<file path="src/rtl/mips_pkg.sv">
// Shared pipeline definitions for the MIPS datapath slice.
// Holds the control-bundle widths, the bit positions inside each bundle,
// the ALU opcode encodings and a helper that decides whether an
// instruction reads its rt register.
package mips_pkg;

  localparam int unsigned WB_W = 2;
  localparam int unsigned M_W  = 2;
  localparam int unsigned EX_W = 6;

  localparam int unsigned WB_REGWRITE    = 1;
  localparam int unsigned WB_MEMTOREG    = 0;
  localparam int unsigned M_MEMREAD      = 1;
  localparam int unsigned M_MEMWRITE     = 0;
  localparam int unsigned EX_REGDST      = 5;
  localparam int unsigned EX_ALUSRC      = 4;
  localparam int unsigned EX_ALUCTRL_MSB = 3;
  localparam int unsigned EX_ALUCTRL_LSB = 0;

  typedef enum logic [3:0] {
    AluAnd = 4'b0000,
    AluOr  = 4'b0001,
    AluAdd = 4'b0010,
    AluSrl = 4'b0011,
    AluSub = 4'b0110,
    AluSlt = 4'b0111,
    AluXor = 4'b1001,
    AluSll = 4'b1010,
    AluSra = 4'b1011,
    AluNor = 4'b1100
  } alu_op_e;

  // R-type (RegDst), stores and branches all consume rt as a source operand.
  function automatic logic rt_used(input logic regdst, input logic mem_write,
                                   input logic beq, input logic bne);
    return regdst | mem_write | beq | bne;
  endfunction

endpackage

</file>
<file path="src/rtl/hazard_detect.sv">
// Load-use hazard comparator for the ID/EX boundary.
// Inputs : ID instruction fields (valid, rs, rt, rt-use decode bits),
//          EX occupant (valid, MemRead, rt), mem_stall_i, flush_i.
// Outputs: lu_o (raw load-use hazard), pc_write_o, ifid_write_o
//          (0 = hold PC / IF/ID). Purely combinational.
module hazard_detect
  import mips_pkg::*;
#(
  parameter int unsigned REG_AW = 5
) (
  input  logic              id_valid_i,
  input  logic [REG_AW-1:0] id_rs_i,
  input  logic [REG_AW-1:0] id_rt_i,
  input  logic              id_regdst_i,
  input  logic              id_mem_write_i,
  input  logic              id_beq_i,
  input  logic              id_bne_i,
  input  logic              ex_valid_i,
  input  logic              ex_mem_read_i,
  input  logic [REG_AW-1:0] ex_rt_i,
  input  logic              mem_stall_i,
  input  logic              flush_i,
  output logic              lu_o,
  output logic              pc_write_o,
  output logic              ifid_write_o
);

  logic load_in_ex;
  logic rs_hit;
  logic rt_hit;

  always_comb begin
    // $0 is never a real dependency, so a load targeting it cannot hazard.
    load_in_ex = ex_valid_i & ex_mem_read_i & (ex_rt_i != '0);
    rs_hit     = (ex_rt_i == id_rs_i);
    rt_hit     = (ex_rt_i == id_rt_i) &
                 rt_used(id_regdst_i, id_mem_write_i, id_beq_i, id_bne_i);
    lu_o       = id_valid_i & load_in_ex & (rs_hit | rt_hit);
    // A flush squashes ID upstream, so the hazard no longer needs a stall.
    pc_write_o   = ~mem_stall_i & (flush_i | ~lu_o);
    ifid_write_o = pc_write_o;
  end

endmodule

</file>
<file path="src/rtl/id_ex_stage.sv">
// ID/EX pipeline register with load-use bubble insertion.
// Ports: clk/rst (sync, active-high); id_* decoded ID instruction;
//        mem_stall (freeze), flush (squash); ex_* registered copies for EX;
//        pc_write / ifid_write (0 = hold) computed combinationally.
// Build option ID_EX_PERF_EN adds perf_stall_cnt and perf_bubble_cnt.
// Update priority per edge: rst > mem_stall > flush > load-use > load.
module id_ex_stage
  import mips_pkg::*;
#(
  parameter int unsigned DATA_W = 32,
  parameter int unsigned REG_AW = 5
) (
  input  logic              clk,
  input  logic              rst,
  input  logic              id_valid,
  input  logic [WB_W-1:0]   id_wb,
  input  logic [M_W-1:0]    id_m,
  input  logic [EX_W-1:0]   id_ex,
  input  logic              id_beq,
  input  logic              id_bne,
  input  logic              id_shift,
  input  logic [DATA_W-1:0] id_rs_data,
  input  logic [DATA_W-1:0] id_rt_data,
  input  logic [DATA_W-1:0] id_imm,
  input  logic [DATA_W-1:0] id_pc4,
  input  logic [REG_AW-1:0] id_rs,
  input  logic [REG_AW-1:0] id_rt,
  input  logic [REG_AW-1:0] id_rd,
  input  logic [REG_AW-1:0] id_shamt,
  input  logic              mem_stall,
  input  logic              flush,
  output logic              ex_valid,
  output logic [WB_W-1:0]   ex_wb,
  output logic [M_W-1:0]    ex_m,
  output logic [EX_W-1:0]   ex_ex,
  output logic              ex_shift,
  output logic [DATA_W-1:0] ex_rs_data,
  output logic [DATA_W-1:0] ex_rt_data,
  output logic [DATA_W-1:0] ex_imm,
  output logic [DATA_W-1:0] ex_pc4,
  output logic [REG_AW-1:0] ex_rs,
  output logic [REG_AW-1:0] ex_rt,
  output logic [REG_AW-1:0] ex_rd,
  output logic [REG_AW-1:0] ex_shamt,
  output logic              pc_write,
  output logic              ifid_write
`ifdef ID_EX_PERF_EN
  ,
  output logic [31:0]       perf_stall_cnt,
  output logic [31:0]       perf_bubble_cnt
`endif
);

  logic lu;

  logic              valid_q, valid_d;
  logic [WB_W-1:0]   wb_q, wb_d;
  logic [M_W-1:0]    m_q, m_d;
  logic [EX_W-1:0]   ex_q, ex_d;
  logic              shift_q, shift_d;
  logic [DATA_W-1:0] rs_data_q, rs_data_d;
  logic [DATA_W-1:0] rt_data_q, rt_data_d;
  logic [DATA_W-1:0] imm_q, imm_d;
  logic [DATA_W-1:0] pc4_q, pc4_d;
  logic [REG_AW-1:0] rs_q, rs_d;
  logic [REG_AW-1:0] rt_q, rt_d;
  logic [REG_AW-1:0] rd_q, rd_d;
  logic [REG_AW-1:0] shamt_q, shamt_d;

  hazard_detect #(
    .REG_AW(REG_AW)
  ) u_hazard_detect (
    .id_valid_i     (id_valid),
    .id_rs_i        (id_rs),
    .id_rt_i        (id_rt),
    .id_regdst_i    (id_ex[EX_REGDST]),
    .id_mem_write_i (id_m[M_MEMWRITE]),
    .id_beq_i       (id_beq),
    .id_bne_i       (id_bne),
    .ex_valid_i     (valid_q),
    .ex_mem_read_i  (m_q[M_MEMREAD]),
    .ex_rt_i        (rt_q),
    .mem_stall_i    (mem_stall),
    .flush_i        (flush),
    .lu_o           (lu),
    .pc_write_o     (pc_write),
    .ifid_write_o   (ifid_write)
  );

  always_comb begin
    valid_d   = valid_q;
    wb_d      = wb_q;
    m_d       = m_q;
    ex_d      = ex_q;
    shift_d   = shift_q;
    rs_data_d = rs_data_q;
    rt_data_d = rt_data_q;
    imm_d     = imm_q;
    pc4_d     = pc4_q;
    rs_d      = rs_q;
    rt_d      = rt_q;
    rd_d      = rd_q;
    shamt_d   = shamt_q;
    if (mem_stall) begin
      // Freeze: everything holds; a pending flush is re-presented later.
    end else if (flush || lu) begin
      // Bubble: clearing m also drops MemRead, so lu cannot repeat.
      valid_d   = 1'b0;
      wb_d      = '0;
      m_d       = '0;
      ex_d      = '0;
      shift_d   = 1'b0;
      rs_data_d = '0;
      rt_data_d = '0;
      imm_d     = '0;
      pc4_d     = '0;
      rs_d      = '0;
      rt_d      = '0;
      rd_d      = '0;
      shamt_d   = '0;
    end else begin
      valid_d   = id_valid;
      // An invalid ID slot must never write the register file or memory.
      wb_d      = id_valid ? id_wb : '0;
      m_d       = id_valid ? id_m : '0;
      ex_d      = id_ex;
      shift_d   = id_shift;
      rs_data_d = id_rs_data;
      rt_data_d = id_rt_data;
      imm_d     = id_imm;
      pc4_d     = id_pc4;
      rs_d      = id_rs;
      rt_d      = id_rt;
      rd_d      = id_rd;
      shamt_d   = id_shamt;
    end
  end

  always_ff @(posedge clk) begin
    if (rst) begin
      valid_q   <= 1'b0;
      wb_q      <= '0;
      m_q       <= '0;
      ex_q      <= '0;
      shift_q   <= 1'b0;
      rs_data_q <= '0;
      rt_data_q <= '0;
      imm_q     <= '0;
      pc4_q     <= '0;
      rs_q      <= '0;
      rt_q      <= '0;
      rd_q      <= '0;
      shamt_q   <= '0;
    end else begin
      valid_q   <= valid_d;
      wb_q      <= wb_d;
      m_q       <= m_d;
      ex_q      <= ex_d;
      shift_q   <= shift_d;
      rs_data_q <= rs_data_d;
      rt_data_q <= rt_data_d;
      imm_q     <= imm_d;
      pc4_q     <= pc4_d;
      rs_q      <= rs_d;
      rt_q      <= rt_d;
      rd_q      <= rd_d;
      shamt_q   <= shamt_d;
    end
  end

  assign ex_valid   = valid_q;
  assign ex_wb      = wb_q;
  assign ex_m       = m_q;
  assign ex_ex      = ex_q;
  assign ex_shift   = shift_q;
  assign ex_rs_data = rs_data_q;
  assign ex_rt_data = rt_data_q;
  assign ex_imm     = imm_q;
  assign ex_pc4     = pc4_q;
  assign ex_rs      = rs_q;
  assign ex_rt      = rt_q;
  assign ex_rd      = rd_q;
  assign ex_shamt   = shamt_q;

`ifdef ID_EX_PERF_EN
  logic [31:0] stall_cnt_q, stall_cnt_d;
  logic [31:0] bubble_cnt_q, bubble_cnt_d;

  always_comb begin
    stall_cnt_d  = stall_cnt_q;
    bubble_cnt_d = bubble_cnt_q;
    if (mem_stall) begin
      stall_cnt_d = stall_cnt_q + 32'd1;
    end else if (flush || lu) begin
      bubble_cnt_d = bubble_cnt_q + 32'd1;
    end
  end

  always_ff @(posedge clk) begin
    if (rst) begin
      stall_cnt_q  <= '0;
      bubble_cnt_q <= '0;
    end else begin
      stall_cnt_q  <= stall_cnt_d;
      bubble_cnt_q <= bubble_cnt_d;
    end
  end

  assign perf_stall_cnt  = stall_cnt_q;
  assign perf_bubble_cnt = bubble_cnt_q;
`else
  // Performance counters are not built in this configuration.
`endif

endmodule

</file>
<file path="config.mk">
export PLATFORM = ihp-sg13g2
export DESIGN_NAME = id_ex_stage
export DESIGN_NICKNAME = d
export VERILOG_FILES = /design/src/rtl/mips_pkg.sv /design/src/rtl/hazard_detect.sv /design/src/rtl/id_ex_stage.sv
export SDC_FILE = /design/constraint.sdc
export NUM_CORES = 1
export LEC_CHECK = 0
export BUFFER_PORTS_ARGS = -buffer_cell sg13g2_buf_1
export CORE_MARGIN = 35
export CORE_UTILIZATION = 40
export DETAILED_ROUTE_END_ITERATION = 10
export PLACE_DENSITY = 0.79
export SYNTH_ARGS = -nofsm -noshare
export SYNTH_HDL_FRONTEND = slang
export SYNTH_SLANG_ARGS = --single-unit
</file>
<file path="constraint.sdc">
create_clock -name clk -period 3 [get_ports clk]
set_input_delay 0.6 -clock clk [delete_from_list [all_inputs] [get_ports clk]]
set_output_delay 0.6 -clock clk [all_outputs]
set_load 0.01 [all_outputs]
</file>
<file path="ihp-sg13g2_excerpts/config.mk">
# From ihp-sg13g2/config.mk (excerpt)
# A value set with ?= is a default, which the design's own settings replace.
export DONT_USE_CELLS += \
sg13g2_lgcp_1 \
sg13g2_sighold \
sg13g2_slgcp_1 \
sg13g2_dfrbp_2
export CORE_MARGIN ?= 17.5
export PLACE_DENSITY ?= 0.65
export MIN_ROUTING_LAYER    ?= Metal2
export MAX_ROUTING_LAYER    ?= Metal5
</file>
<file path="ihp-sg13g2_excerpts/tech.lef">
# From ihp-sg13g2/lef/sg13g2_tech.lef (excerpt)
LAYER Metal2
  TYPE ROUTING ;
  DIRECTION VERTICAL ;
  PITCH 0.48 ;
  WIDTH 0.20 ;
END Metal2
LAYER Metal3
  TYPE ROUTING ;
  DIRECTION HORIZONTAL ;
  PITCH 0.42 ;
  WIDTH 0.20 ;
END Metal3
LAYER Metal4
  TYPE ROUTING ;
  DIRECTION VERTICAL ;
  PITCH 0.48 ;
  WIDTH 0.20 ;
END Metal4
LAYER Metal5
  TYPE ROUTING ;
  DIRECTION HORIZONTAL ;
  PITCH 0.42 ;
  WIDTH 0.20 ;
END Metal5
# From ihp-sg13g2/lef/sg13g2_stdcell.lef (excerpt)
SITE CoreSite
  CLASS CORE ;
  SIZE 0.48 BY 3.78 ;
END CoreSite
</file>
<file path="ihp-sg13g2_excerpts/setRC.tcl">
# From ihp-sg13g2/setRC.tcl (excerpt)
# Resistance in kohm and capacitance in pF, per um of wire. Final timing uses extracted values instead.
set_layer_rc -layer Metal2 -resistance 2.53519E-03 -capacitance 1.69121E-04
set_layer_rc -layer Metal3 -resistance 1.54329E-03 -capacitance 1.82832E-04
set_layer_rc -layer Metal4 -resistance 6.31424E-04 -capacitance 1.66454E-04
set_layer_rc -layer Metal5 -resistance 6.84051E-04 -capacitance 8.57431E-05
set_wire_rc -signal -resistance 2.07259E-03 -capacitance 1.73072E-04
set_wire_rc -clock -resistance 2.48603E-03 -capacitance 1.44812E-04
</file>
<file path="ihp-sg13g2_excerpts/cells.lib">
/* An excerpt, not the whole library; the values are those that the flow read. It holds, for a
   selection of cell families, the type with the most instances after synthesis of the first run.
   Some cells of the worst setup path after synthesis of the first run are included. Some of that
   path's arcs have their delay table, with only the index points near the path's slews and loads.
   Of an arc's conditions, only those that set its delay on the path are kept. Everything else is
   left out. */
/* ihp-sg13g2/lib/sg13g2_stdcell_typ_1p20V_25C.lib */
library (sg13g2_stdcell_typ_1p20V_25C) {
  delay_model : table_lookup;
  capacitive_load_unit (1,pf);
  leakage_power_unit : "1pW";
  time_unit : "1ns";
  voltage_unit : "1V";
  input_threshold_pct_fall : 50;
  input_threshold_pct_rise : 50;
  nom_temperature : 25;
  nom_voltage : 1.2;
  output_threshold_pct_fall : 50;
  output_threshold_pct_rise : 50;
  slew_lower_threshold_pct_fall : 20;
  slew_lower_threshold_pct_rise : 20;
  slew_upper_threshold_pct_fall : 80;
  slew_upper_threshold_pct_rise : 80;
  operating_conditions (sg13g2_stdcell_typ_1p20V_25C) {
    process : 1;
    temperature : 25;
    voltage : 1.2;
  }
  lu_table_template (TIMING_DELAY_7x7ds1) {
    variable_1 : input_net_transition;
    variable_2 : total_output_net_capacitance;
  }
  cell (sg13g2_a21oi_2) {
    area : 14.5152;
    pin (Y) {
      direction : "output";
      function : "!((A1*A2)+B1)";
      timing () {
        related_pin : "A1";
        timing_sense : negative_unate;
        timing_type : combinational;
        cell_rise (TIMING_DELAY_7x7ds1) {
          index_1 ("0.0186, 0.0966");
          index_2 ("0.001, 0.0468, 0.078");
          values ( \
            "0.0426892, 0.17852, 0.269002", \
            "0.0672979, 0.210893, 0.301835" \
          );
        }
      }
    }
    pin (A1) {
      direction : "input";
      capacitance : 0.00581304;
      rise_capacitance : 0.00575811;
      fall_capacitance : 0.00586796;
    }
    pin (A2) {
      direction : "input";
      capacitance : 0.00608028;
      rise_capacitance : 0.00617136;
      fall_capacitance : 0.0059892;
    }
    pin (B1) {
      direction : "input";
      capacitance : 0.00564011;
      rise_capacitance : 0.00578165;
      fall_capacitance : 0.00549856;
    }
  }
  cell (sg13g2_buf_1) {
    area : 7.2576;
    cell_leakage_power : 110.317;
    pin (X) {
      direction : "output";
      function : "A";
    }
    pin (A) {
      direction : "input";
      capacitance : 0.00226339;
      rise_capacitance : 0.00229273;
      fall_capacitance : 0.00223405;
    }
  }
  cell (sg13g2_buf_8) {
    area : 23.5872;
    pin (X) {
      direction : "output";
      function : "A";
      timing () {
        related_pin : "A";
        timing_sense : positive_unate;
        timing_type : combinational;
        cell_rise (TIMING_DELAY_7x7ds1) {
          index_1 ("0.0186, 0.0966");
          index_2 ("0.001, 0.1872, 0.312");
          values ( \
            "0.0558704, 0.128711, 0.172578", \
            "0.0936785, 0.167695, 0.211413" \
          );
        }
      }
    }
    pin (A) {
      direction : "input";
      capacitance : 0.00856578;
      rise_capacitance : 0.00870885;
      fall_capacitance : 0.00842272;
    }
  }
  cell (sg13g2_dfrbpq_1) {
    area : 48.9888;
    cell_leakage_power : 510.516;
    pin (Q) {
      direction : "output";
      function : "IQ";
    }
    pin (CLK) {
      direction : "input";
      capacitance : 0.00276968;
      rise_capacitance : 0.00296935;
      fall_capacitance : 0.00253673;
    }
    pin (D) {
      direction : "input";
      capacitance : 0.00141962;
      rise_capacitance : 0.00140953;
      fall_capacitance : 0.00142972;
    }
    pin (RESET_B) {
      direction : "input";
      capacitance : 0.00508666;
      rise_capacitance : 0.00509659;
      fall_capacitance : 0.00507838;
    }
    ff (IQ,IQN) {
      clear : "RESET_B'";
      clocked_on : "CLK";
      next_state : "D";
    }
  }
  cell (sg13g2_nand2_1) {
    area : 7.2576;
    cell_leakage_power : 81.2456;
    pin (Y) {
      direction : "output";
      function : "!(A*B)";
    }
    pin (A) {
      direction : "input";
      capacitance : 0.00288593;
      rise_capacitance : 0.00292764;
      fall_capacitance : 0.00284422;
    }
    pin (B) {
      direction : "input";
      capacitance : 0.00297812;
      rise_capacitance : 0.00309603;
      fall_capacitance : 0.0028602;
    }
  }
  cell (sg13g2_nand3_1) {
    area : 9.072;
    pin (Y) {
      direction : "output";
      function : "!(A*B*C)";
      timing () {
        related_pin : "C";
        timing_sense : negative_unate;
        timing_type : combinational;
        cell_fall (TIMING_DELAY_7x7ds1) {
          index_1 ("0.0186, 0.0966");
          index_2 ("0.001, 0.0234");
          values ( \
            "0.0571511, 0.192513", \
            "0.0828929, 0.223763" \
          );
        }
      }
    }
    pin (A) {
      direction : "input";
      capacitance : 0.00287977;
      rise_capacitance : 0.00291574;
      fall_capacitance : 0.0028438;
    }
    pin (B) {
      direction : "input";
      capacitance : 0.00300949;
      rise_capacitance : 0.00311491;
      fall_capacitance : 0.00290407;
    }
    pin (C) {
      direction : "input";
      capacitance : 0.00297917;
      rise_capacitance : 0.00310025;
      fall_capacitance : 0.00285809;
    }
  }
  cell (sg13g2_nor4_2) {
    area : 21.7728;
    pin (Y) {
      direction : "output";
      function : "!(A+B+C+D)";
      timing () {
        related_pin : "B";
        timing_sense : negative_unate;
        timing_type : combinational;
        cell_rise (TIMING_DELAY_7x7ds1) {
          index_1 ("0.0186, 0.0966");
          index_2 ("0.001, 0.0468, 0.078");
          values ( \
            "0.106402, 0.381209, 0.565723", \
            "0.131772, 0.407908, 0.592791" \
          );
        }
      }
    }
    pin (A) {
      direction : "input";
      capacitance : 0.00575888;
      rise_capacitance : 0.00569235;
      fall_capacitance : 0.0058254;
    }
    pin (B) {
      direction : "input";
      capacitance : 0.00571716;
      rise_capacitance : 0.00569981;
      fall_capacitance : 0.0057345;
    }
    pin (C) {
      direction : "input";
      capacitance : 0.00567206;
      rise_capacitance : 0.00570015;
      fall_capacitance : 0.00564397;
    }
    pin (D) {
      direction : "input";
      capacitance : 0.00553397;
      rise_capacitance : 0.00571868;
      fall_capacitance : 0.00534926;
    }
  }
  cell (sg13g2_o21ai_1) {
    area : 9.072;
    cell_leakage_power : 126.64;
    pin (Y) {
      direction : "output";
      function : "!((A1+A2)*B1)";
    }
    pin (A1) {
      direction : "input";
      capacitance : 0.00337155;
      rise_capacitance : 0.00346418;
      fall_capacitance : 0.00327892;
    }
    pin (A2) {
      direction : "input";
      capacitance : 0.0033406;
      rise_capacitance : 0.00352754;
      fall_capacitance : 0.00315366;
    }
    pin (B1) {
      direction : "input";
      capacitance : 0.00320963;
      rise_capacitance : 0.00329962;
      fall_capacitance : 0.00311964;
    }
  }
  cell (sg13g2_xor2_1) {
    area : 14.5152;
    cell_leakage_power : 184.817;
    pin (X) {
      direction : "output";
      function : "(A^B)";
      timing () {
        related_pin : "B";
        timing_sense : positive_unate;
        timing_type : combinational;
        when : "!A";
        cell_fall (TIMING_DELAY_7x7ds1) {
          index_1 ("0.0186, 0.0966");
          index_2 ("0.001, 0.0234, 0.039");
          values ( \
            "0.0809645, 0.141876, 0.177067", \
            "0.112178, 0.174534, 0.210026" \
          );
        }
      }
    }
    pin (A) {
      direction : "input";
      capacitance : 0.00574527;
      rise_capacitance : 0.00581365;
      fall_capacitance : 0.00567688;
    }
    pin (B) {
      direction : "input";
      capacitance : 0.00513561;
      rise_capacitance : 0.00521677;
      fall_capacitance : 0.00505445;
    }
  }
}
</file>
# Cells and area after synthesis of the first run, for the excerpt's cell types
# cell_type n area_um2
set synth_cell_usage {}
lappend synth_cell_usage {nand2_1 316 2293.4}
lappend synth_cell_usage {dfrbpq_1 160 7838.2}
lappend synth_cell_usage {o21ai_1 160 1451.5}
lappend synth_cell_usage {buf_1 35 254.0}
lappend synth_cell_usage {buf_8 8 188.7}
lappend synth_cell_usage {xor2_1 6 87.1}
lappend synth_cell_usage {nand3_1 6 54.4}
lappend synth_cell_usage {nor4_2 2 43.5}
lappend synth_cell_usage {a21oi_2 2 29.0}
lappend synth_cell_usage {{other types (11)} 25 615.1}
lappend synth_cell_usage {total 720 12855.0}

# Cell delays on the worst setup path before layout of the first run
# Ideal clock, no wire load.
dict set report synth_path_start {
  kind {input -> output}
  port_arrival_ns 0.6000
}
# cell_type arc edge_in_out input_transition_ns load_pF arc_delay_ns
set synth_arcs {}
lappend synth_arcs {xor2_1 {B -> X} {fall -> fall} 0.0000 0.0057 0.0863}
lappend synth_arcs {nor4_2 {B -> Y} {fall -> rise} 0.0640 0.0031 0.1338}
lappend synth_arcs {nand3_1 {C -> Y} {rise -> fall} 0.0925 0.0059 0.1121}
lappend synth_arcs {a21oi_2 {A1 -> Y} {fall -> rise} 0.0793 0.0087 0.0857}
lappend synth_arcs {buf_8 {A -> X} {rise -> rise} 0.0745 0.0783 0.1136}
lappend synth_arcs {buf_16 {A -> X} {rise -> rise} 0.0536 0.1595 0.1045}
lappend synth_arcs {buf_16 {A -> X} {rise -> rise} 0.0542 0.0374 0.0804}
lappend synth_arcs {a21oi_2 {A2 -> Y} {rise -> fall} 0.0249 0.0122 0.0670}
lappend synth_arcs {buf_1 {A -> X} {fall -> fall} 0.0560 0.0100 0.0909}
dict set report synth_capture {
  t_arrival_ns 1.4742
  t_required_ns 2.4000
  setup_slack_ns 0.9258
}

==> run metrics, run 1 <==
status=finished, violations left; violations in the final reports=fanout limit; area grow syn2layout=36.7%; Post-synth top cells=316 x nand2_1, 160 x dfrbpq_1, 160 x o21ai_1, 35 x buf_1, 10 x buf_16; TritonCTS clock tree=done; Max Slew Vio Count=0; max-fanout violation count=1; combinational power share=4.6%; Antenna Violating Nets Remaining=0; Remaining DRCs=0; Slew @ Worst Pin=0.403 ns; Max Cap Violations=0; DRT Pass-1 Iters=4; mux contribution to synthesized area=0%; gpl congestion=0.620; sequential fraction of design power=54.4%; die area=62100 sq um; most common cell in the netlist=nand2_1; largest family of logic cells by synthesized area=simple AND/OR/NAND/NOR gates; Vias=6367; Worst Skew=0.00531 ns; final std cell area, no fill=17600 sq um; top cells by area, synth=dfrbpq_1 61%, nand2_1 18%, o21ai_1 11%; width of the chip=249 um; cts hold-fix bufs=0; reg2reg setup slack=1.10 ns; Psw=884 uW; register clock-pin slew on the reported worst setup and hold paths=0.02 ns; startpoint types=input port; peak supply drop=5.88 mV; core area=31100 sq um; critical path arrival=1.56 ns; initial antenna violation count=0; worst skew pair latency=0.36 ns; unrepaired setup endpoints after global routing=no; predominant post-synthesis flop cell=dfrbpq_1; Synth Instances=720; Ant. Diodes=0; clock power share=41.0%; placed cell area=16100 sq um; internal power=4660 uW; H-tree depth=5; Placed Cells=1233; vias per cell=4.97; Starting DRT DRC Count=341; HP Class=flop to flop; CTS Sinks=160; Fin Setup TNS=0 ns; synthesis-stage register bit count=160; post-layout util=56.5%; root buf cell=buf_8; period utilisation layout=72.1%; XOR/XNOR share of the synthesized area=1.13%; fin nets=1450; DRT Wirelength=37.8 mm; Distinct cells, synth=20; first-pass GRT wire length=52.9 mm; Tap Count=0; Max clock buf depth=3; kind of end point of the critical path=output pin; count of final setup violators=0; fin cells=1282; Sw Share=15.9%; largest net degree at the start of global routing=17; CTS resizes=0; worst rel slew slack=83.9%; syn avg cell area=17.9 sq um; post-synthesis cell area=12900 sq um; top fanout value on the critical path=8; share of the synthesized area in compound gates (AO/OA/AOI/OAI)=11.5%; pre-CTS setup slack=0.684 ns; # rows=46; Synth warnings=1; Inserted Clock Buffers=49; HPWL Detailed=32.5 mm; Starting Density=41.3%; Ports=328; Power Density=315 nW/um^2; Seq/Total Area, Yosys=61.0%; vias in the first global route=6707; drt wl/cell=29.5 um; crit path time final=2.16 ns; leakage power=0.942 uW; Synth area leader=dfrbpq_1; die extent in y=249 um; Post-CTS Setup Bufs=0; Tot GR Track Use=7.81%; PortBufs=327; simple-gate share of the synthesized area=19.1%; Fill cells=1695; Fmax=462 MHz; share of cells above drive strength 1=4.29%; Setup CP Type=input port to output pin; top-area cell type share of the netlist area=61.0%; CP required=2.40 ns; final hold violation count=0; GRT overflow=0; worst setup margin=0.837 ns
[routing by layer]
| metal | track usage [%] | vias to the layer above | wire length (um) |
|---|---|---|---|
| Metal1 | - | 3428 | - |
| Metal2 | 17.3 | 2859 | 18000 |
| Metal3 | 14.2 | 80 | 19200 |
| Metal4 | 0 | 0 | 559 |
| Metal5 | 0 | - | 0 |
[path summary, 6_finish.rpt]
path | startpoint | endpoint | cells after the start
worst min-delay path | ex_rs_data[18]$_SDFFE_PP0N_ | ex_rs_data[18]$_SDFFE_PP0N_ | 2
worst max-delay path | id_rt[0] | ifid_write | 7
worst max register to register | ex_rt[0]$_SDFFE_PP0N_ | ex_rt_data[14]$_SDFFE_PP0N_ | 9
worst min register to register | ex_rs_data[18]$_SDFFE_PP0N_ | ex_rs_data[18]$_SDFFE_PP0N_ | 2
[worst max-delay path, cell delays in order]
cell,delay (ns)
buf_1,0.07
xor2_1,0.11
nor4_2,0.15
nand3_1,0.13
a21oi_2,0.26
a21oi_2,0.13
buf_1,0.12
[kinds of logic after synthesis]
| logic type | after synthesis |
|---|---|
| other cells | 1 |
| simple gates | 330 |
| buf+inv | 57 |
| xor+xnor | 10 |
| compound gates | 162 |
| flops | 160 |
[area by class of cell]
class | instances | area [sq um] | share of cell area [%]
sequential | 160 | 7840 | 44.6
inverter | 1 | 5.44 | 0.0310
clock buffer | 49 | 1500 | 8.56
multi-input combinational | 502 | 4080 | 23.2
timing repair buffer | 410 | 2990 | 17.0
tie | 160 | 1160 | 6.61
[registers in the layout (all words and copies together), names as in the netlist]
register / count
ex_m: 2
ex_imm: 32
ex_shamt: 5
ex_pc4: 32
ex_rs_data: 32
ex_rd: 5
ex_rt: 5
ex_rt_data: 32
ex_shift: 1
ex_wb: 2
ex_rs: 5
ex_ex: 6
ex_valid: 1
[layout by cell type (no fill, tap or decap)]
cell type | Yosys | layout
buf_1 | 35 | 408
nand2_1 | 316 | 316
o21ai_1 | 160 | 160
dfrbpq_1 | 160 | 160
tiehi | 1 | 160
buf_8 | 8 | 33
buf_16 | 10 | 16
xor2_1 | 6 | 6
nand3_1 | 6 | 6
xnor2_1 | 4 | 4
nor4_2 | 2 | 2
nor3_1 | 2 | 2
a21oi_2 | 2 | 2
buf_4 | 1 | 2
inv_1 | 1 | 1
nor4_1 | 1 | 1
nand2b_1 | 1 | 1
nand4_1 | 1 | 1
nor2b_1 | 1 | 1
[power by group through the flow]
| stage | combinational [uW] | clock, uW | sequential [uW] |
|---|---|---|---|
| 3_5_place_dp | 251 | 0 | 3040 |
| 5_1_grt | 285 | 2400 | 3020 |
| 3_3_place_gp | 247 | 0 | 3030 |
| 2_1_floorplan | 93.5 | 0 | 3050 |
| 6_report | 254 | 2270 | 3010 |
| 4_1_cts | 253 | 2300 | 3020 |
[stage by stage]
step	hold WS [ns]	total power [uW]
finish	0.279	5540
global route	0.288	5700
CTS	0.281	5570
detailed placement	0.273	3290
global placement	0.270	3280
floorplan	0.270	3140
(Power assumes the default switching activity.)
==> inputs of run 2 (changes only) <==
--- a/config.mk
+++ b/config.mk
@@ -5,11 +5,12 @@
 export SDC_FILE = /design/constraint.sdc
 export NUM_CORES = 1
 export LEC_CHECK = 0
+export ABC_AREA = 1
 export BUFFER_PORTS_ARGS = -buffer_cell sg13g2_buf_1
 export CORE_MARGIN = 35
 export CORE_UTILIZATION = 40
 export DETAILED_ROUTE_END_ITERATION = 10
-export PLACE_DENSITY = 0.79
+export PLACE_DENSITY = 0.8
 export SYNTH_ARGS = -nofsm -noshare
 export SYNTH_HDL_FRONTEND = slang
 export SYNTH_SLANG_ARGS = --single-unit
==> constraint.sdc (replaced) <==
create_clock -name clk -period 1.87 [get_ports clk]
set_input_delay 0.374 -clock clk [delete_from_list [all_inputs] [get_ports clk]]
set_output_delay 0.374 -clock clk [all_outputs]
set_load 0.01 [all_outputs]
==> run metrics, run 2 <==
status=finished, violations left; violations in the final reports=fanout limit; TritonCTS clock tree=done; top cells by area, synth=dfrbpq_1 57%, nand4_1 13%, a21oi_1 11%; worst setup margin=0.188 ns; Ports=328; Synth area leader=dfrbpq_1; Worst Skew=0.00879 ns; fin nets=1530; pre-CTS setup slack=0.231 ns; leakage power=1.01 uW; Fin Setup TNS=0 ns; HPWL Detailed=35.7 mm; most common cell in the netlist=nand2_1; vias per cell=5.60; startpoint types=flop; crit path time final=1.68 ns; Antenna Violating Nets Remaining=0; uppermost routed layer=Metal5; drt wl/cell=30.9 um; root buf cell=buf_8; Distinct cells, synth=20; Post-synth top cells=164 x nand2_1, 161 x a21oi_1, 160 x dfrbpq_1, 159 x nand4_1, 41 x buf_1; largest net degree at the start of global routing=17; HP Class=input port to flop; post-synthesis cell area=13700 sq um; syn avg cell area=17.9 sq um; Sw Share=16.8%; sequential fraction of design power=53.4%; Max clock buf depth=3; Inserted Clock Buffers=49; Placed Cells=1313; worst rel slew slack=90.3%; max-fanout violation count=1; Synth warnings=1; worst skew pair latency=0.37 ns; top fanout value on the critical path=5; H-tree depth=5; width of the chip=255 um; commonest non-fill, non-tap cell in the layout=buf_1; clock power share=40.5%; area of the multi-input gates=4690 sq um; CP max-delay cell=dfrbpq_1; Fmax=595 MHz; share of cells above drive strength 1=6.09%; Synth Instances=764; GRT overflow=0; Seq/Total Area, Yosys=57.2%; post-layout util=56.2%; Register Area=7840 sq um; Setup CP Type=flop to output pin; Tot GR Track Use=8.42%; DR WL Metal3=19.7 mm; PortBufs=327; DRT Wirelength=42.1 mm; vias in the first global route=7836; area grow syn2layout=37.4%; Starting DRT DRC Count=629; peak supply drop=8.25 mV; most frequent cells in the layout=454 x buf_1, 164 x nand2_1, 161 x a21oi_1; Max Slew Vio Count=0; Remaining DRCs=0; CTS resizes=0; Ant. Diodes=0; combinational power share=6.1%; die area=65100 sq um; Slew @ Worst Pin=0.242 ns; synthesis-stage register bit count=160; predominant post-synthesis flop cell=dfrbpq_1; Psw=1520 uW; Max Cap Violations=0; die extent in y=255 um; Starting Density=40.9%; period utilisation layout=89.9%; count of final setup violators=0; first-pass GRT wire length=61.0 mm; Vias=7628; core area=33500 sq um; initial antenna violation count=0; Crit path top cell by count=nand2_2; kind of end point of the critical path=output pin; Tap Count=0; fin cells=1362; register clock-pin slew on the reported worst setup and hold paths=0.03 ns; Fill cells=1862; DRT Pass-1 Iters=5; CP required=1.50 ns; CTS Sinks=160; worst-path cell chain=xnor2_1 -> nand2_1 -> nor2b_2 -> nand2_2 -> nand2_2 -> nand2_2 -> nor2_1 -> nor2_1 -> buf_1; final std cell area, no fill=18800 sq um; Metal4 wire len=1.27 mm; top-area cell type share of the netlist area=57.2%; Max stage delay on crit path=0.25 ns; cts hold-fix bufs=0; critical path arrival=1.31 ns; wire length on Metal2=21.1 mm; # rows=48; gpl congestion=0.603; placed cell area=17300 sq um; unrepaired setup endpoints after global routing=no; internal power=7530 uW; Power Density=480 nW/um^2; final hold violation count=0; Post-CTS Setup Bufs=0
==> run 2: cells by family (layout without fill, tap and decap cells) <==
| group | after synthesis | after routing | share of synthesized area [%] |
|---|---|---|---|
| flops | 160 | 160 | 57.2 |
| simple gates | 340 | 340 | 22.5 |
| xor+xnor | 10 | 10 | 1.06 |
| other cells | 1 | 160 | 0.0530 |
| buf+inv | 92 | 531 | 8.53 |
| compound gates | 161 | 161 | 10.7 |
==> run 2: layer usage <==
metal / vias up / track usage, %
Metal5: - / 0
Metal4: 2 / 0.222
Metal3: 222 / 14.0
Metal2: 3490 / 20.1
Metal1: 3914 / -
==> run 2: worst paths after layout <==
| kind | start | to | slack [ns] | depth (start not counted) |
|---|---|---|---|---|
| setup / recovery | ex_rt[0]$_SDFFE_PP0N_ | pc_write | 0.19 | 9 |
| hold / removal | id_imm[23] | ex_imm[23]$_SDFFE_PP0N_ | 0.19 | 3 |
| setup reg to reg | ex_rt[1]$_SDFFE_PP0N_ | ex_rs_data[24]$_SDFFE_PP0N_ | 0.39 | 10 |
| hold reg to reg | ex_rt_data[30]$_SDFFE_PP0N_ | ex_rt_data[30]$_SDFFE_PP0N_ | 0.30 | 2 |
==> run 2: layout make-up <==
class / count / area share (%)
clock buffers: 49 / 7.99
inverters: 2 / 0.0578
multi-input cells: 511 / 24.9
flip-flops and latches: 160 / 41.6
tie cells: 160 / 6.17
repair buffers: 480 / 19.3
==> run 2: power groups by stage <==
stage                     Sequential (uW)  Combinational [uW]  Clock, uW
after global routing                 4830                 619       3870
after CTS                            4830                 552       3710
after detailed placement             4870                 548          0
after floorplan                      4880                 248          0
after global placement               4860                 539          0
final                                4830                 556       3660
==> run 2: worst max-delay path, delay by kind of cell (launching register included) <==
| family | cells | cell delay (ns) |
|---|---|---|
| buffers and inverters | 1 | 0.11 |
| DFF | 1 | 0.25 |
| xor gates and xnor gates | 1 | 0.12 |
| and+or+nand+nor | 7 | 0.47 |
==> run 2: through the flow <==
step	hold WS [ns]	power (uW)
2_1_floorplan	0.292	5130
3_3_place_gp	0.289	5400
3_5_place_dp	0.291	5410
4_1_cts	0.159	9090
5_1_grt	0.145	9320
6_report	0.185	9050
==> inputs of run 3 (changes only) <==
--- a/config.mk
+++ b/config.mk
@@ -14,3 +14,4 @@
 export SYNTH_ARGS = -nofsm -noshare
 export SYNTH_HDL_FRONTEND = slang
 export SYNTH_SLANG_ARGS = --single-unit
+export TNS_END_PERCENT = 100
==> constraint.sdc (replaced) <==
create_clock -name clk -period 1.5 [get_ports clk]
set_input_delay 0.15 -clock clk [delete_from_list [all_inputs] [get_ports clk]]
set_output_delay 0.15 -clock clk [all_outputs]
set_load 0.01 [all_outputs]
==> run metrics, run 3 (synthesis results as in run 2) <==
Ant. Diodes=0; clock power share=39.6%; sequential fraction of design power=51.8%; final hold violation count=0; Fill cells=1561; wire length on Metal2=25.6 mm; largest net degree at the start of global routing=17; unrepaired setup endpoints after global routing=yes; area grow syn2layout=57.7%; kind of end point of the critical path=output pin; Sw Share=17.4%; Max Cap Violations=0; combinational power share=8.5%; HP Class=input port to flop; crit path time final=1.53 ns; die area=65100 sq um; Psw=2020 uW; width of the chip=255 um; worst setup margin=-0.0314 ns; vias per cell=5.91; Vias=9024; fin nets=1694; leakage power=0.920 uW; H-tree depth=5; Register Area=7850 sq um; first-pass GRT wire length=72.5 mm; CTS Sinks=160; commonest non-fill, non-tap cell in the layout=buf_1; Slew @ Worst Pin=0.225 ns; top fanout value on the critical path=4; internal power=9600 uW; Fmax=653 MHz; # rows=48; most frequent cells in the layout=450 x buf_1, 161 x nand2_1, 160 x tiehi; Tot GR Track Use=10.0%; max-fanout violation count=1; GRT overflow=0; share of cells above drive strength 1=7.21%; fin cells=1526; area of the multi-input gates=4730 sq um; period utilisation layout=102%; CP required=1.35 ns; HPWL Detailed=35.6 mm; Worst Skew=0.00643 ns; count of final setup violators=2; critical path arrival=1.38 ns; Starting Density=40.9%; drt wl/cell=33.5 um; DRT Wirelength=51.1 mm; status=finished, violations left; pre-CTS setup slack=0.128 ns; Power Density=538 nW/um^2; gpl congestion=0.612; startpoint types=flop; Starting DRT DRC Count=849; Remaining DRCs=0; Antenna Violating Nets Remaining=0; Setup CP Type=flop to output pin; initial antenna violation count=0; Inserted Clock Buffers=49; violations in the final reports=fanout limit, setup timing; Max clock buf depth=3; peak supply drop=9.26 mV; worst skew pair latency=0.37 ns; DRT Pass-1 Iters=5; Metal4 wire len=4.25 mm; TritonCTS clock tree=done; register clock-pin slew on the reported worst setup and hold paths=0.03 ns; vias in the first global route=8890; Ports=328; Placed Cells=1311; PortBufs=327; post-layout util=64.4%; die extent in y=255 um; Tap Count=0; Max Slew Vio Count=0; root buf cell=buf_8; worst rel slew slack=91.0%; core area=33500 sq um; DR WL Metal3=21.2 mm
-- run 3: cell types whose count changed in the layout (fill, tap and decap cells not counted), sizes merged --
cell,before,now
buf,529,538
dlygate4sd3,0,155
-- run 3: critical path, cell delays in order (launching register included) --
cell	delay (ns)
dfrbpq_2	0.20
xnor2_1	0.15
nand2_2	0.09
nor2b_2	0.07
nand2_2	0.06
nand2_2	0.04
nand2_2	0.06
buf_8	0.09
buf_16	0.07
nor2_2	0.05
nor2_2	0.04
buf_2	0.10
-- run 3: timing repair --
item | 4_1_cts | 5_1_grt
gates resized for setup | 13 | 30
setup buffers | 9 | 3
hold buffers | 154 | 1
endpoints found under the hold margin | 154 | 1
pin swaps | 8 | 14
setup endpoints to repair | 2 | 82
-- run 3: layout make-up --
type	count	share of cell area, %
Clock buffer	49	6.96
Inverter	2	0.0504
Multi-Input combinational cell	511	21.9
Sequential cell	160	36.3
Tie cell	160	5.38
Timing Repair Buffer	644	29.4
-- run 3: path summary, 6_finish.rpt --
kind	slack, ns	endpoint	from	depth (start not counted)
setup / recovery	-0.03	ifid_write	ex_rt[4]$_SDFFE_PP0N_	11
hold / removal	0.03	ex_rs[0]$_SDFFE_PP0N_	id_rs[0]	3
setup reg to reg	0.06	ex_rd[3]$_SDFFE_PP0N_	ex_rt[4]$_SDFFE_PP0N_	13
hold reg to reg	0.30	ex_rt_data[30]$_SDFFE_PP0N_	ex_rt_data[30]$_SDFFE_PP0N_	2
-- run 3: routing by layer --
layer	part of all wire (%)	track usage, %
Metal3	41	14.7
Metal4	8.3	1.19
Metal5	0.12	0
Metal2	50	25.4
-- run 3: power by group through the flow --
stage	clock (uW)	sequential [uW]	combinational (uW)
5_1_grt	4840	6030	1070
3_3_place_gp	0	6060	669
4_1_cts	4620	6020	942
6_report	4600	6020	991
2_1_floorplan	0	6090	309
3_5_place_dp	0	6060	683
-- run 3: stage by stage --
| step | TNS (ns) | cell area, sq um | hold WS, ns | power (uW) |
|---|---|---|---|---|
| 2_1_floorplan | 0 | 14900 | 0.266 | 6400 |
| 6_report | -0.0592 | 21600 | 0.0272 | 11600 |
| 5_1_grt | -0.498 | 21600 | 0.000900 | 11900 |
| 3_3_place_gp | 0 | 17300 | 0.287 | 6730 |
| 3_5_place_dp | 0 | 17300 | 0.290 | 6750 |
| 4_1_cts | 0 | 21400 | 0.00347 | 11600 |
